--- config.mk ---
export PLATFORM = ihp-sg13g2
export DESIGN_NAME = fetch_unit_flat
export DESIGN_NICKNAME = d
export VERILOG_FILES = /design/src/rtl/riscv_pkg.sv /design/src/rtl/fetch_unit_if.sv /design/src/rtl/fetch_pc_gen.sv /design/src/rtl/fetch_unit.sv /design/src/flat_wrapper.sv
export SDC_FILE = /design/constraint.sdc
export NUM_CORES = 1
export LEC_CHECK = 0
export ABC_AREA = 1
export BUFFER_PORTS_ARGS = -buffer_cell sg13g2_buf_2
export CORE_UTILIZATION = 30
export DETAILED_ROUTE_END_ITERATION = 8
export GPL_ROUTABILITY_DRIVEN = 0
export PLACE_DENSITY = 0.58
export SYNTH_ARGS = -nofsm -noshare
export SYNTH_HDL_FRONTEND = slang
export SYNTH_HIERARCHICAL = 1
export SYNTH_SLANG_ARGS = --single-unit
--- constraint.sdc ---
create_clock -name clk -period 2.7 [get_ports clk]
set_input_delay 0.135 -clock clk [delete_from_list [all_inputs] [get_ports clk]]
set_output_delay 0.135 -clock clk [all_outputs]
set_load 0.02 [all_outputs]
--- src/rtl/riscv_pkg.sv ---
// Shared types and constants for the instruction fetch front end.
package riscv_pkg;

    localparam int unsigned XLEN = 32;
    localparam logic [XLEN-1:0] NOP_ENCODING = 32'h0000_0013;

    typedef enum logic [1:0] {
        BOOT  = 2'd0,
        RUN   = 2'd1,
        FAULT = 2'd2
    } fetch_state_t;

    typedef enum logic [1:0] {
        PC_HOLD  = 2'd0,
        PC_INC   = 2'd1,
        PC_REDIR = 2'd2
    } pc_sel_t;

    function automatic logic is_word_aligned(input logic [XLEN-1:0] addr);
        return addr[1:0] == 2'b00;
    endfunction

endpackage

--- src/rtl/fetch_unit_if.sv ---
// Fetch unit bus: instruction memory port, redirect input and decode-stage handshake.
interface fetch_unit_if;
    import riscv_pkg::*;

    logic [XLEN-1:0] imem_addr;
    logic [XLEN-1:0] imem_data;
    logic            redirect_valid;
    logic [XLEN-1:0] redirect_pc;
    logic            id_ready;
    logic            id_valid;
    logic [XLEN-1:0] id_instr;
    logic [XLEN-1:0] id_pc;
    logic [XLEN-1:0] id_pc_plus4;
    logic            fetch_fault;
    logic [XLEN-1:0] fetch_count;

    modport master (
        output imem_addr, id_valid, id_instr, id_pc, id_pc_plus4, fetch_fault, fetch_count,
        input  imem_data, redirect_valid, redirect_pc, id_ready
    );

    modport slave (
        input  imem_addr, id_valid, id_instr, id_pc, id_pc_plus4, fetch_fault, fetch_count,
        output imem_data, redirect_valid, redirect_pc, id_ready
    );

endinterface

--- src/rtl/fetch_pc_gen.sv ---
// Program counter register with hold / +4 / redirect next-PC selection.
module fetch_pc_gen
    import riscv_pkg::*;
#(
    parameter logic [XLEN-1:0] RESET_PC = 32'h0000_0000
) (
    input  logic            clk,
    input  logic            rst_n,
    input  pc_sel_t         sel_i,
    input  logic [XLEN-1:0] redirect_pc_i,
    output logic [XLEN-1:0] pc_o,
    output logic [XLEN-1:0] pc_plus4_o
);

    logic [XLEN-1:0] pc_q;
    logic [XLEN-1:0] pc_d;

    assign pc_o       = pc_q;
    assign pc_plus4_o = pc_q + XLEN'(4);

    always_comb begin
        pc_d = pc_q;
        case (sel_i)
            PC_INC:   pc_d = pc_plus4_o;
            PC_REDIR: pc_d = redirect_pc_i;
            default:  pc_d = pc_q;
        endcase
    end

    always_ff @(posedge clk or negedge rst_n) begin
        if (!rst_n) begin
            pc_q <= RESET_PC;
        end else begin
            pc_q <= pc_d;
        end
    end

endmodule

--- src/rtl/fetch_unit.sv ---
// Instruction fetch stage: boot/run/fault control, decode output register and handshake counter.
module fetch_unit
    import riscv_pkg::*;
#(
    parameter logic [XLEN-1:0] RESET_PC  = 32'h0000_0000,
    parameter logic [XLEN-1:0] NOP_INSTR = NOP_ENCODING
) (
    input  logic          clk,
    input  logic          rst_n,
    fetch_unit_if.master  bus
);

    fetch_state_t    state_q;
    logic            valid_q;
    logic            fault_q;
    logic [XLEN-1:0] instr_q;
    logic [XLEN-1:0] id_pc_q;
    logic [XLEN-1:0] id_pc4_q;
    logic [XLEN-1:0] count_q;

    logic [XLEN-1:0] pc;
    logic [XLEN-1:0] pc_plus4;
    logic            handshake;
    logic            load;
    pc_sel_t         pc_sel;

    assign handshake = valid_q && bus.id_ready;
    assign load      = (state_q == RUN) && (!valid_q || bus.id_ready);

    // Redirect wins over load and stall in every state.
    always_comb begin
        pc_sel = PC_HOLD;
        if (bus.redirect_valid) begin
            pc_sel = PC_REDIR;
        end else if (load) begin
            pc_sel = PC_INC;
        end
    end

    fetch_pc_gen #(
        .RESET_PC (RESET_PC)
    ) u_pc_gen (
        .clk           (clk),
        .rst_n         (rst_n),
        .sel_i         (pc_sel),
        .redirect_pc_i (bus.redirect_pc),
        .pc_o          (pc),
        .pc_plus4_o    (pc_plus4)
    );

    always_ff @(posedge clk or negedge rst_n) begin
        if (!rst_n) begin
            state_q  <= BOOT;
            valid_q  <= 1'b0;
            fault_q  <= 1'b0;
            instr_q  <= NOP_INSTR;
            id_pc_q  <= '0;
            id_pc4_q <= '0;
            count_q  <= '0;
        end else begin
            // A handshake coinciding with a redirect is still counted.
            if (handshake) begin
                count_q <= count_q + XLEN'(1);
            end
            if (bus.redirect_valid) begin
                valid_q <= 1'b0;
                instr_q <= NOP_INSTR;
                if (is_word_aligned(bus.redirect_pc)) begin
                    state_q <= RUN;
                    fault_q <= 1'b0;
                end else begin
                    state_q <= FAULT;
                    fault_q <= 1'b1;
                end
            end else begin
                case (state_q)
                    BOOT: state_q <= RUN;
                    RUN: begin
                        if (load) begin
                            valid_q  <= 1'b1;
                            instr_q  <= bus.imem_data;
                            id_pc_q  <= pc;
                            id_pc4_q <= pc_plus4;
                        end
                    end
                    default: begin
                        valid_q <= 1'b0;
                        fault_q <= 1'b1;
                    end
                endcase
            end
        end
    end

    assign bus.imem_addr   = pc;
    assign bus.id_valid    = valid_q;
    assign bus.id_instr    = instr_q;
    assign bus.id_pc       = id_pc_q;
    assign bus.id_pc_plus4 = id_pc4_q;
    assign bus.fetch_fault = fault_q;
    assign bus.fetch_count = count_q;

endmodule

--- src/flat_wrapper.sv ---
// flat-port wrapper written by rule: the top's interface ports become plain ports
module fetch_unit_flat import riscv_pkg::*;
#(
    parameter logic [XLEN-1:0] RESET_PC  = 32'h0000_0000,
    parameter logic [XLEN-1:0] NOP_INSTR = NOP_ENCODING
)
  (clk, rst_n, bus_imem_addr, bus_id_valid, bus_id_instr, bus_id_pc, bus_id_pc_plus4, bus_fetch_fault, bus_fetch_count, bus_imem_data, bus_redirect_valid, bus_redirect_pc, bus_id_ready);
  fetch_unit_if bus_i ();
  input  logic clk;
  input  logic rst_n;
  output wire logic [$bits(bus_i.imem_addr)-1:0] bus_imem_addr;
  output wire logic [$bits(bus_i.id_valid)-1:0] bus_id_valid;
  output wire logic [$bits(bus_i.id_instr)-1:0] bus_id_instr;
  output wire logic [$bits(bus_i.id_pc)-1:0] bus_id_pc;
  output wire logic [$bits(bus_i.id_pc_plus4)-1:0] bus_id_pc_plus4;
  output wire logic [$bits(bus_i.fetch_fault)-1:0] bus_fetch_fault;
  output wire logic [$bits(bus_i.fetch_count)-1:0] bus_fetch_count;
  input wire logic [$bits(bus_i.imem_data)-1:0] bus_imem_data;
  input wire logic [$bits(bus_i.redirect_valid)-1:0] bus_redirect_valid;
  input wire logic [$bits(bus_i.redirect_pc)-1:0] bus_redirect_pc;
  input wire logic [$bits(bus_i.id_ready)-1:0] bus_id_ready;
  assign bus_imem_addr = bus_i.imem_addr;
  assign bus_id_valid = bus_i.id_valid;
  assign bus_id_instr = bus_i.id_instr;
  assign bus_id_pc = bus_i.id_pc;
  assign bus_id_pc_plus4 = bus_i.id_pc_plus4;
  assign bus_fetch_fault = bus_i.fetch_fault;
  assign bus_fetch_count = bus_i.fetch_count;
  assign bus_i.imem_data = bus_imem_data;
  assign bus_i.redirect_valid = bus_redirect_valid;
  assign bus_i.redirect_pc = bus_redirect_pc;
  assign bus_i.id_ready = bus_id_ready;
  fetch_unit #(.RESET_PC(RESET_PC), .NOP_INSTR(NOP_INSTR)) u_core (.clk(clk), .rst_n(rst_n), .bus(bus_i));
endmodule
==> results.toml, run 1 <==
[critical_path]
cp-endpoint = "u_core/bus.id_pc_plus4[30]"
reg2reg_from = "u_core/u_pc_gen/pc_o[3]"
crit_path_cell_trace = "nand2_2 > nor3_2 > nand4_1 > nor3_2 > nand4_1 > nor3_2 > nand4_1 > nor3_2 > nand4_1 > buf_4 > nor3_2 > buf_8 > nand3_1 > nand2_1 > nand2_2 > mux2_1"
cp.arrival_ns = 2.68
crit_required_ns = 2.95
slowest_delay_ns = 0.23
crit_cells = 16
critical_path.endpoint_type = "register"
reg2regPathDepth = 16
cp_top_family = "simple AND/OR/NAND/NOR gates"
crit_buf_inv = 2
rrSetupSlack_ns = 0.27
path_class = "register to register"
crit_start = "u_core/u_pc_gen/pc_o[3]"
crit_path_max_fanout = 8
reg2reg_to = "u_core/bus.id_pc_plus4[30]"
cp_slowest_cell = "dfrbpq_1"
cp_common_cell = "nor3_2"
crit_path_start_kind = "register"

[power_and_ir_drop]
peakVddDrop_v = 0.00385
power_density_nw_per_um2 = 445
p_leak_nw = 1660

[synthesis]
synth.distinct_cells = 24
post-synth-top-area-cell = "dfrbpq_1"
seq_area_frac_synth_pct = 62.1
netlist.area_leader.share_pct = 62.1
syn_avg_cell_area_um2 = 19.4
synth_area_leaders = "dfrbpq_1, mux2_1, nand2_1"
syn_inst = 668
syn-cell-area_um2 = 12900
synth_comb_area_leader = "simple AND/OR/NAND/NOR gates"
syn-num-nets = 736
synth_warnings = 5
synth_compound_area_share_pct = 5.52
synth_mux_area_share_pct = 9.25
synth-simple-area-share_pct = 14.2
synthXorXnorAreaFrac_pct = 3.92
ys_seq_elements = 164

[final_layout]
postLayoutCoreUtil_pct = 42.4
nets = 1123
nFillCells = 2523
drive_above_1_share_pct = 28.3
area_growth_pct = 38.6
insertedDiodeCount = 0

[global_routing]
gr-total-overflow = 0
grt_max_degree = 17
antenna_found_initial = 0
grt_util_all_layers_pct = 6.92
grt_pass1_vias = 6226
grt_pass1_wl_um = 46100

[floorplanning]
core_region_area_um2 = 42300
die_area_um2 = 58900
rows = 54
io_pins = 230
taps = 0
fp.dieW_um = 243
start_util_pct = 30.6
die_y_um = 243

[clocking]
cts.clk_slew.worst_paths_ns = 0.03
clkLatencyLatePin_ns = 0.37
cts-resized-gates = 0
root_buffer = "buf_8"
cts_made_buffers = 49
cts_tree = "done"
cts_max_path_buffers = 3
cts.sinks = 164
htree_levels = 5

[sta]
period_minus_slack_ns = 2.43
drv_fanout = 1
setup-violations-final = 0
finalHoldViolations = 0
fmax_mhz = 411
skew_ns = 0.00515
tns_ns = 0
maxSlewHeadroom_pct = 85.8
finalCritPeriodShare_pct = 90.1
worst_pin_slew_ns = 0.357
rsz0062_at_grt = "no"
maxSlewViolCount = 0

[drt]
first_pass_iters = 4
drtAntennaViolNets = 0
routed_wl_um = 31000
drc = 0
avgViaCountPerCell = 5.49
via_count = 5802
wire_per_inst_um = 29.3
drt_iter0_markers = 238

[flow_run]
maxCapViolCount = 0

[placed_design]
dp_hpwl_um = 23300
port_buffers = 229

[hold_path]
min_path_type = "input pin to asynchronous set/reset pin"

[outcome]
status = "complete, but fails checks"
violations = "fanout limit"
cell usage in the layout (no fill, tap or decap), types with 4 or more instances in the layout:
master,count
nand4_1,10
nand3_1,33
o21ai_1,47
a22oi_1,12
and2_1,4
a21oi_1,16
inv_1,87
xor2_1,15
nand2b_1,5
buf_2,233
buf_1,60
nor2_1,21
nor3_1,4
xnor2_1,20
buf_8,34
nor2b_1,15
buf_16,16
mux2_1,66
nor3_2,8
dlygate4sd3_1,66
nand2_1,110
dfrbpq_1,164
nand2_2,6
how the worst min path moves through the flow:
stage,endpoint,slack [ns],cells after the start
6_report,u_core/bus.id_pc[19],0.05,1
2_1_floorplan,u_core/state_q[0],0.22,1
4_1_cts,u_core/u_pc_gen/pc_o[24],0.008,3
3_5_place_dp,u_core/bus.fetch_count[31],0.27,1
5_1_grt,u_core/bus.id_pc[19],0.05,1
3_3_place_gp,u_core/bus.fetch_count[31],0.27,1
synth_stat cells:
library cell	n
o21ai_1	47
nand2_2	6
dfrbpq_1	164
xnor2_1	20
nor4_1	1
inv_1	83
nor2_2	1
a21oi_1	16
buf_1	24
nor3_1	4
mux2_1	66
buf_8	1
and3_1	1
a21o_1	1
nor2_1	21
nand3_1	33
a22oi_1	12
xor2_1	15
nand2_1	110
nor3_2	8
and2_1	4
nor2b_1	15
nand4_1	10
nand2b_1	5
what timing repair did:
action / 4_1_cts / 5_1_grt
setup endpoints to repair: 6 / 10
gates cloned: 0 / 0
endpoints found under the hold margin: 67 / 1
pin swaps: 2 / 1
setup buffers: 2 / 3
hold buffers: 65 / 1
logic make-up (layout without fill, tap and decap cells):
kind of cell    Yosys count  in the layout
compound gates           76             76
xor+xnor                 35             35
simple gates            219            219
buf+inv                 108            497
flops                   164            164
mux                      66             66
flip-flops by register name, indices dropped and copies added, names as in the netlist:
signal                  flops
u_core/bus.fetch_count     32
u_core/bus.id_instr        32
u_core/bus.id_pc           32
u_core/bus.id_pc_plus4     32
u_core/u_pc_gen/pc_o       32
u_core/state_q              2
u_core/bus.fetch_fault      1
u_core/bus.id_valid         1
final cells by class:
class,count,area (µm²),share of cell area (%)
inverters,83,452,2.52
multi-input cells,396,4260,23.8
clock inverters,4,21.8,0.121
clock buffers,49,1500,8.38
repair buffers,361,3670,20.4
flip-flops and latches,164,8030,44.8
through the flow:
stage	instance area, µm²	power (mW)	hold slack, ns	instances	setup slack [ns]
5_1_grt	17900	8.27	0.0514	1057	0.0403
6_report	17900	7.97	0.0491	1057	0.267
2_1_floorplan	12900	4.76	0.217	668	0.148
3_5_place_dp	15300	5.40	0.268	933	-0.0950
3_3_place_gp	15300	5.40	0.265	933	-0.0158
4_1_cts	17900	8.04	0.00833	1053	0.0929
power breakdown:
group	switching (mW)	total, mW	internal (mW)
combinational	0.650	1.23	0.578
clock	0.805	2.57	1.76
sequential	0.233	4.18	3.95
total	1.69	7.97	6.28
per-layer routing:
metal | vias up | track usage (%) | share of wire, % | wire, µm
Metal4 | 0 | 0.0222 | 0.97 | 299
Metal2 | 2664 | 15.8 | 50 | 15500
Metal3 | 45 | 12.2 | 49 | 15200
Metal5 | - | 0 | 0 | 0
Metal1 | 3093 | - | - | -
worst reg2reg max path: stages, from the launching register on:
cell and delay, ns:
dfrbpq_1 0.23, nand2_2 0.10, nor3_2 0.09, nand4_1 0.17, nor3_2 0.13, nand4_1 0.22
nor3_2 0.18, nand4_1 0.17, nor3_2 0.17, nand4_1 0.17, buf_4 0.12, nor3_2 0.09
buf_8 0.11, nand3_1 0.11, nand2_1 0.07, nand2_2 0.07, mux2_1 0.11
No activity file was read; power rests on OpenSTA's default activity.
==> inputs of run 2 (changes only) <==
Clock period 2.7 ns to 2.9 ns, I/O delays scaled along.
==> results.toml, run 2 (synthesis gave the netlist of run 1 again) <==
[outcome]
status = "complete, but fails checks"
violations = "fanout limit"

[clocking]
cts.sinks = 164
cts_max_path_buffers = 3
cts-resized-gates = 0
clkLatencyLatePin_ns = 0.37
cts_tree = "done"
htree_levels = 5
cts.clk_slew.worst_paths_ns = 0.03
root_buffer = "buf_8"
cts_made_buffers = 49

[floorplanning]
start_util_pct = 30.6
fp.dieW_um = 243
core_region_area_um2 = 42300
io_pins = 230
die_area_um2 = 58900
rows = 54
die_y_um = 243
taps = 0

[final_layout]
stdcell_count = 1059
insertedDiodeCount = 0
final_cell_mix = "buf_2, dfrbpq_1, nand2_1"
nets = 1125
final_common_cell = "buf_2"
postLayoutCoreUtil_pct = 42.3
drive_above_1_share_pct = 28.3
area_growth_pct = 38.4

[drt]
wl_metal3_um = 15100
drtAntennaViolNets = 0
avgViaCountPerCell = 5.50
drt_iter0_markers = 207
wl_metal4_um = 248
first_pass_iters = 4
wl_metal2_um = 15300
wire_per_inst_um = 29.0
drc = 0
via_count = 5821
routed_wl_um = 30700

[sta]
period_minus_slack_ns = 2.60
maxSlewHeadroom_pct = 80.6
finalCritPeriodShare_pct = 89.5
worst_pin_slew_ns = 0.486
setup-violations-final = 0
fmax_mhz = 385
rsz0062_at_grt = "no"
finalHoldViolations = 0
hold_ws_ns = 0.0415
skew_ns = 0.0111
maxSlewViolCount = 0
setup_ws_ns = 0.303
drv_fanout = 1

[critical_path]
critical_path.endpoint_type = "register"
crit_path_max_fanout = 6
crit_required_ns = 3.15
path_class = "register to register"
cp.arrival_ns = 2.85
crit_path_start_kind = "register"

[placed_design]
dp_hpwl_um = 23200
place_ws_ns = -0.0470
dp_cells = 933
port_buffers = 229

[global_routing]
antenna_found_initial = 0
grt_max_degree = 17
gr-total-overflow = 0
grt_util_all_layers_pct = 6.87
grt_pass1_vias = 6266
grt_pass1_wl_um = 45900

[flow_run]
maxCapViolCount = 0

[power_and_ir_drop]
switching_share_pct = 21.4
power_density_nw_per_um2 = 415
combPwrFrac_pct = 15.3
p_clk_share_pct = 32.3
peakVddDrop_v = 0.00531
p_int_mw = 5.85
pwr-share-seq_pct = 52.4
p_leak_nw = 1660
p_total_mw = 7.44
p_sw_mw = 1.59

[hold_path]
min_path_type = "input pin to register"
[run 2: cell types whose count changed in the layout (fill, tap and decap cells not counted)]
cell           before  now
dlygate4sd3_1      66   64
buf_8              34   33
buf_1              60   63
buf_2             233  235
[run 2: final cells by class]
type,count,area (µm²)
repair buffers,363,3650
flip-flops and latches,164,8030
inverters,83,452
clock buffers,49,1500
multi-input cells,396,4260
fillers,2529,24400
clock inverters,4,21.8
[run 2: what timing repair did]
action,CTS,global route
endpoints found under the setup margin,6,12
setup buffers,2,7
hold buffers,63,1
pin swaps,2,2
endpoints found under the hold margin,64,2
[run 2: per-stage QoR]
step | TNS, ns | instance area, µm²
floorplan | 0 | 12900
global placement | 0 | 15300
detailed placement | -0.0865 | 15300
CTS | 0 | 17900
global route | 0 | 17900
finish | 0 | 17900
[run 2: path summary, 6_finish.rpt]
| kind | from | to | slack [ns] | depth (start not counted) |
|---|---|---|---|---|
| max | u_core/u_pc_gen/pc_o[3] | u_core/bus.id_pc_plus4[31] | 0.30 | 16 |
| min | bus_redirect_pc[21] | u_core/u_pc_gen/pc_o[21] | 0.04 | 3 |
| max reg2reg | u_core/u_pc_gen/pc_o[3] | u_core/bus.id_pc_plus4[31] | 0.30 | 16 |
| min reg2reg | u_core/bus.fetch_count[31] | u_core/bus.fetch_count[31] | 0.27 | 1 |
| max in group asynchronous | rst_n | u_core/bus.id_instr[22] | 1.62 | 6 |
| min in group asynchronous | rst_n | u_core/bus.id_pc[18] | 0.38 | 2 |
[run 2: critical path: stages (launching register included)]
cell and delay (ns):
dfrbpq_1 0.23, nand2_2 0.10, nor3_2 0.10, nand4_1 0.17
nor3_2 0.21, nand4_1 0.16, buf_2 0.12, nor3_2 0.14
nand4_1 0.17, nor3_2 0.18, nand4_1 0.16, buf_4 0.12
nor3_2 0.15, buf_2 0.14, nand4_1 0.11, and2_1 0.11
mux2_1 0.10
[run 2: metal layers]
| metal | global-route usage (%) | share of wire, % |
|---|---|---|
| Metal2 | 15.6 | 50 |
| Metal4 | 0 | 0.81 |
| Metal5 | 0 | 0 |
| Metal3 | 12.1 | 49 |
[run 2: power groups by stage]
stage	Clock, mW	Sequential (mW)	Combinational [mW]
2_1_floorplan	0	4.11	0.319
3_3_place_gp	0	3.93	1.10
3_5_place_dp	0	3.93	1.11
4_1_cts	2.44	3.91	1.16
5_1_grt	2.54	3.95	1.23
6_report	2.40	3.90	1.14
==> inputs of run 3 (changes only) <==
Settings changed: PLACE_DENSITY 0.58 to 0.59, SYNTH_HIERARCHICAL 1 to unset.
==> results.toml, run 3 <==
[outcome]
status = "complete, but fails checks"
violations = "hold timing, fanout limit"

[drt]
drc = 0
first_pass_iters = 4
routed_wl_um = 31000
avgViaCountPerCell = 5.39
drt_iter0_markers = 219
drtAntennaViolNets = 0
via_count = 6028
wire_per_inst_um = 27.7

[sta]
finalCritPeriodShare_pct = 80.2
hold_ws_ns = -0.00419
period_minus_slack_ns = 2.33
maxSlewViolCount = 0
setup-violations-final = 0
finalHoldViolations = 1
tns_ns = 0
maxSlewHeadroom_pct = 84.3
drv_fanout = 1
skew_ns = 0.0150
rsz0062_at_grt = "no"
worst_pin_slew_ns = 0.393
fmax_mhz = 430

[synthesis]
syn-num-nets = 812
seq_area_frac_synth_pct = 62.8
synth.distinct_cells = 27
synth_area_leaders = "dfrbpq_1, nand2_1, o21ai_1"
syn-cell-area_um2 = 12600
synth_warnings = 1
syn_inst = 744
syn_avg_cell_area_um2 = 17.0
yosysMostFrequentCell = "nand2_1"
netlist.area_leader.share_pct = 62.8
synthFlopType = "dfrbpq_1"
post-synth-top-area-cell = "dfrbpq_1"
ys_seq_elements = 162
synth_common_cells = "nand2_1, dfrbpq_1, inv_1"

[hold_path]
worstHoldEndpoint = "u_core.state_q[0]"
min_from = "bus_redirect_valid"
whs_path_depth = 2
min_path_type = "input pin to register"

[power_and_ir_drop]
power_density_nw_per_um2 = 405
p_clk_share_pct = 33.8
p_sw_mw = 1.51
pwr-share-seq_pct = 51.9
p_total_mw = 7.07
combPwrFrac_pct = 14.3
switching_share_pct = 21.4
p_int_mw = 5.56
peakVddDrop_v = 0.00437
p_leak_nw = 1590

[final_layout]
final_common_cell = "buf_2"
final_cell_mix = "buf_2, nand2_1, dfrbpq_1"
insertedDiodeCount = 0
nFillCells = 2546
drive_above_1_share_pct = 26.3
area_growth_pct = 38.3
stdcell_area_um2 = 17500
stdcell_count = 1119
nets = 1187

[floorplanning]
die_y_um = 240
taps = 0
die_area_um2 = 57700
core_region_area_um2 = 41100
io_pins = 230
start_util_pct = 30.8
fp.dieW_um = 240
rows = 53

[global_routing]
grt_max_degree = 17
grt_pass1_wl_um = 47600
grt_pass1_vias = 6649
gr-total-overflow = 0
grt_util_all_layers_pct = 7.20
antenna_found_initial = 0

[clocking]
cts_tree = "done"
cts-resized-gates = 0
htree_levels = 5
cts.clk_slew.worst_paths_ns = 0.03
root_buffer = "buf_8"
postCtsHoldBufs = 63
cts_max_path_buffers = 3
cts.sinks = 162
clkLatencyLatePin_ns = 0.37
cts_made_buffers = 49
postCtsSetupBuffers = 0

[critical_path]
reg2reg_from = "u_core.bus.fetch_count[6]"
reg2regPathDepth = 17
reg2reg_to = "u_core.bus.fetch_count[30]"
critical_path.endpoint_type = "register"
crit_required_ns = 3.15
crit_path_max_fanout = 3
rrSetupSlack_ns = 0.57
crit_path_start_kind = "register"
cp.arrival_ns = 2.58
path_class = "register to register"

[flow_run]
maxCapViolCount = 0

[placed_design]
dp_hpwl_um = 24200
port_buffers = 229
dp_cells = 1005
placedInstanceArea_um2 = 14900
-- run 3: cells by family after synthesis --
group / synth area share (%)
buf+inv: 7.34
simple gates: 18.8
flops: 62.8
compound gates: 7.70
xor+xnor: 3.33
-- run 3: worst max-delay path, stage by stage (launching register included) --
cell      delay [ns]
dfrbpq_1        0.19
inv_1           0.08
nor4_2          0.19
nand3b_1        0.11
nor4_1          0.28
nand2_1         0.14
nor2b_1         0.13
nand2_1         0.10
nor2b_1         0.11
nand2_1         0.11
nor2b_2         0.08
nand2_1         0.09
nor2b_1         0.11
nand2_1         0.11
nor2_2          0.08
and2_1          0.13
nand2_1         0.07
xnor2_1         0.09
-- run 3: cell type report --
type                    instances  area (µm²)  share of cell area (%)
clock inverters                 2        10.9                  0.0623
multi-input cells             426        3770                    21.6
inverters                     123         671                    3.84
repair buffers                357        3580                    20.5
clock buffers                  49        1500                    8.61
flip-flops and latches        162        7940                    45.4
-- run 3: power by group through the flow --
stage	clock (mW)	combinational [mW]	sequential, mW
3_5_place_dp	0	0.975	3.70
3_3_place_gp	0	0.977	3.69
4_1_cts	2.42	1.03	3.68
5_1_grt	2.53	1.11	3.71
6_report	2.39	1.01	3.67
2_1_floorplan	0	0.278	3.87
-- run 3: metrics by stage --
stage | utilization [%] | setup WS, ns
floorplan | - | 0.843
global placement | 36.4 | 0.658
detailed placement | 36.4 | 0.589
CTS | 42.6 | 0.591
global route | 42.6 | 0.286
finish | 42.6 | 0.574
-- run 3: how the worst max path moves through the flow --
stage                                    from                    endpoint  slack, ns
floorplan           u_core.bus.fetch_count[6]  u_core.bus.fetch_count[30]       0.84
detailed placement  u_core.bus.fetch_count[6]  u_core.bus.fetch_count[30]       0.59
global placement    u_core.bus.fetch_count[5]  u_core.bus.fetch_count[30]       0.66
global route        u_core.bus.fetch_count[6]  u_core.bus.fetch_count[30]       0.29
CTS                 u_core.bus.fetch_count[6]  u_core.bus.fetch_count[30]       0.59
finish              u_core.bus.fetch_count[6]  u_core.bus.fetch_count[30]       0.57
-- run 3: per-layer routing --
layer   routed length, µm  track usage, %  up-vias  share of wire, %
Metal5                  1               0        -            0.0032
Metal4                467               0        2               1.5
Metal3              14000            11.7       61                45
Metal2              16600            17.7     2743                54
Metal1                  -               -     3222                 -
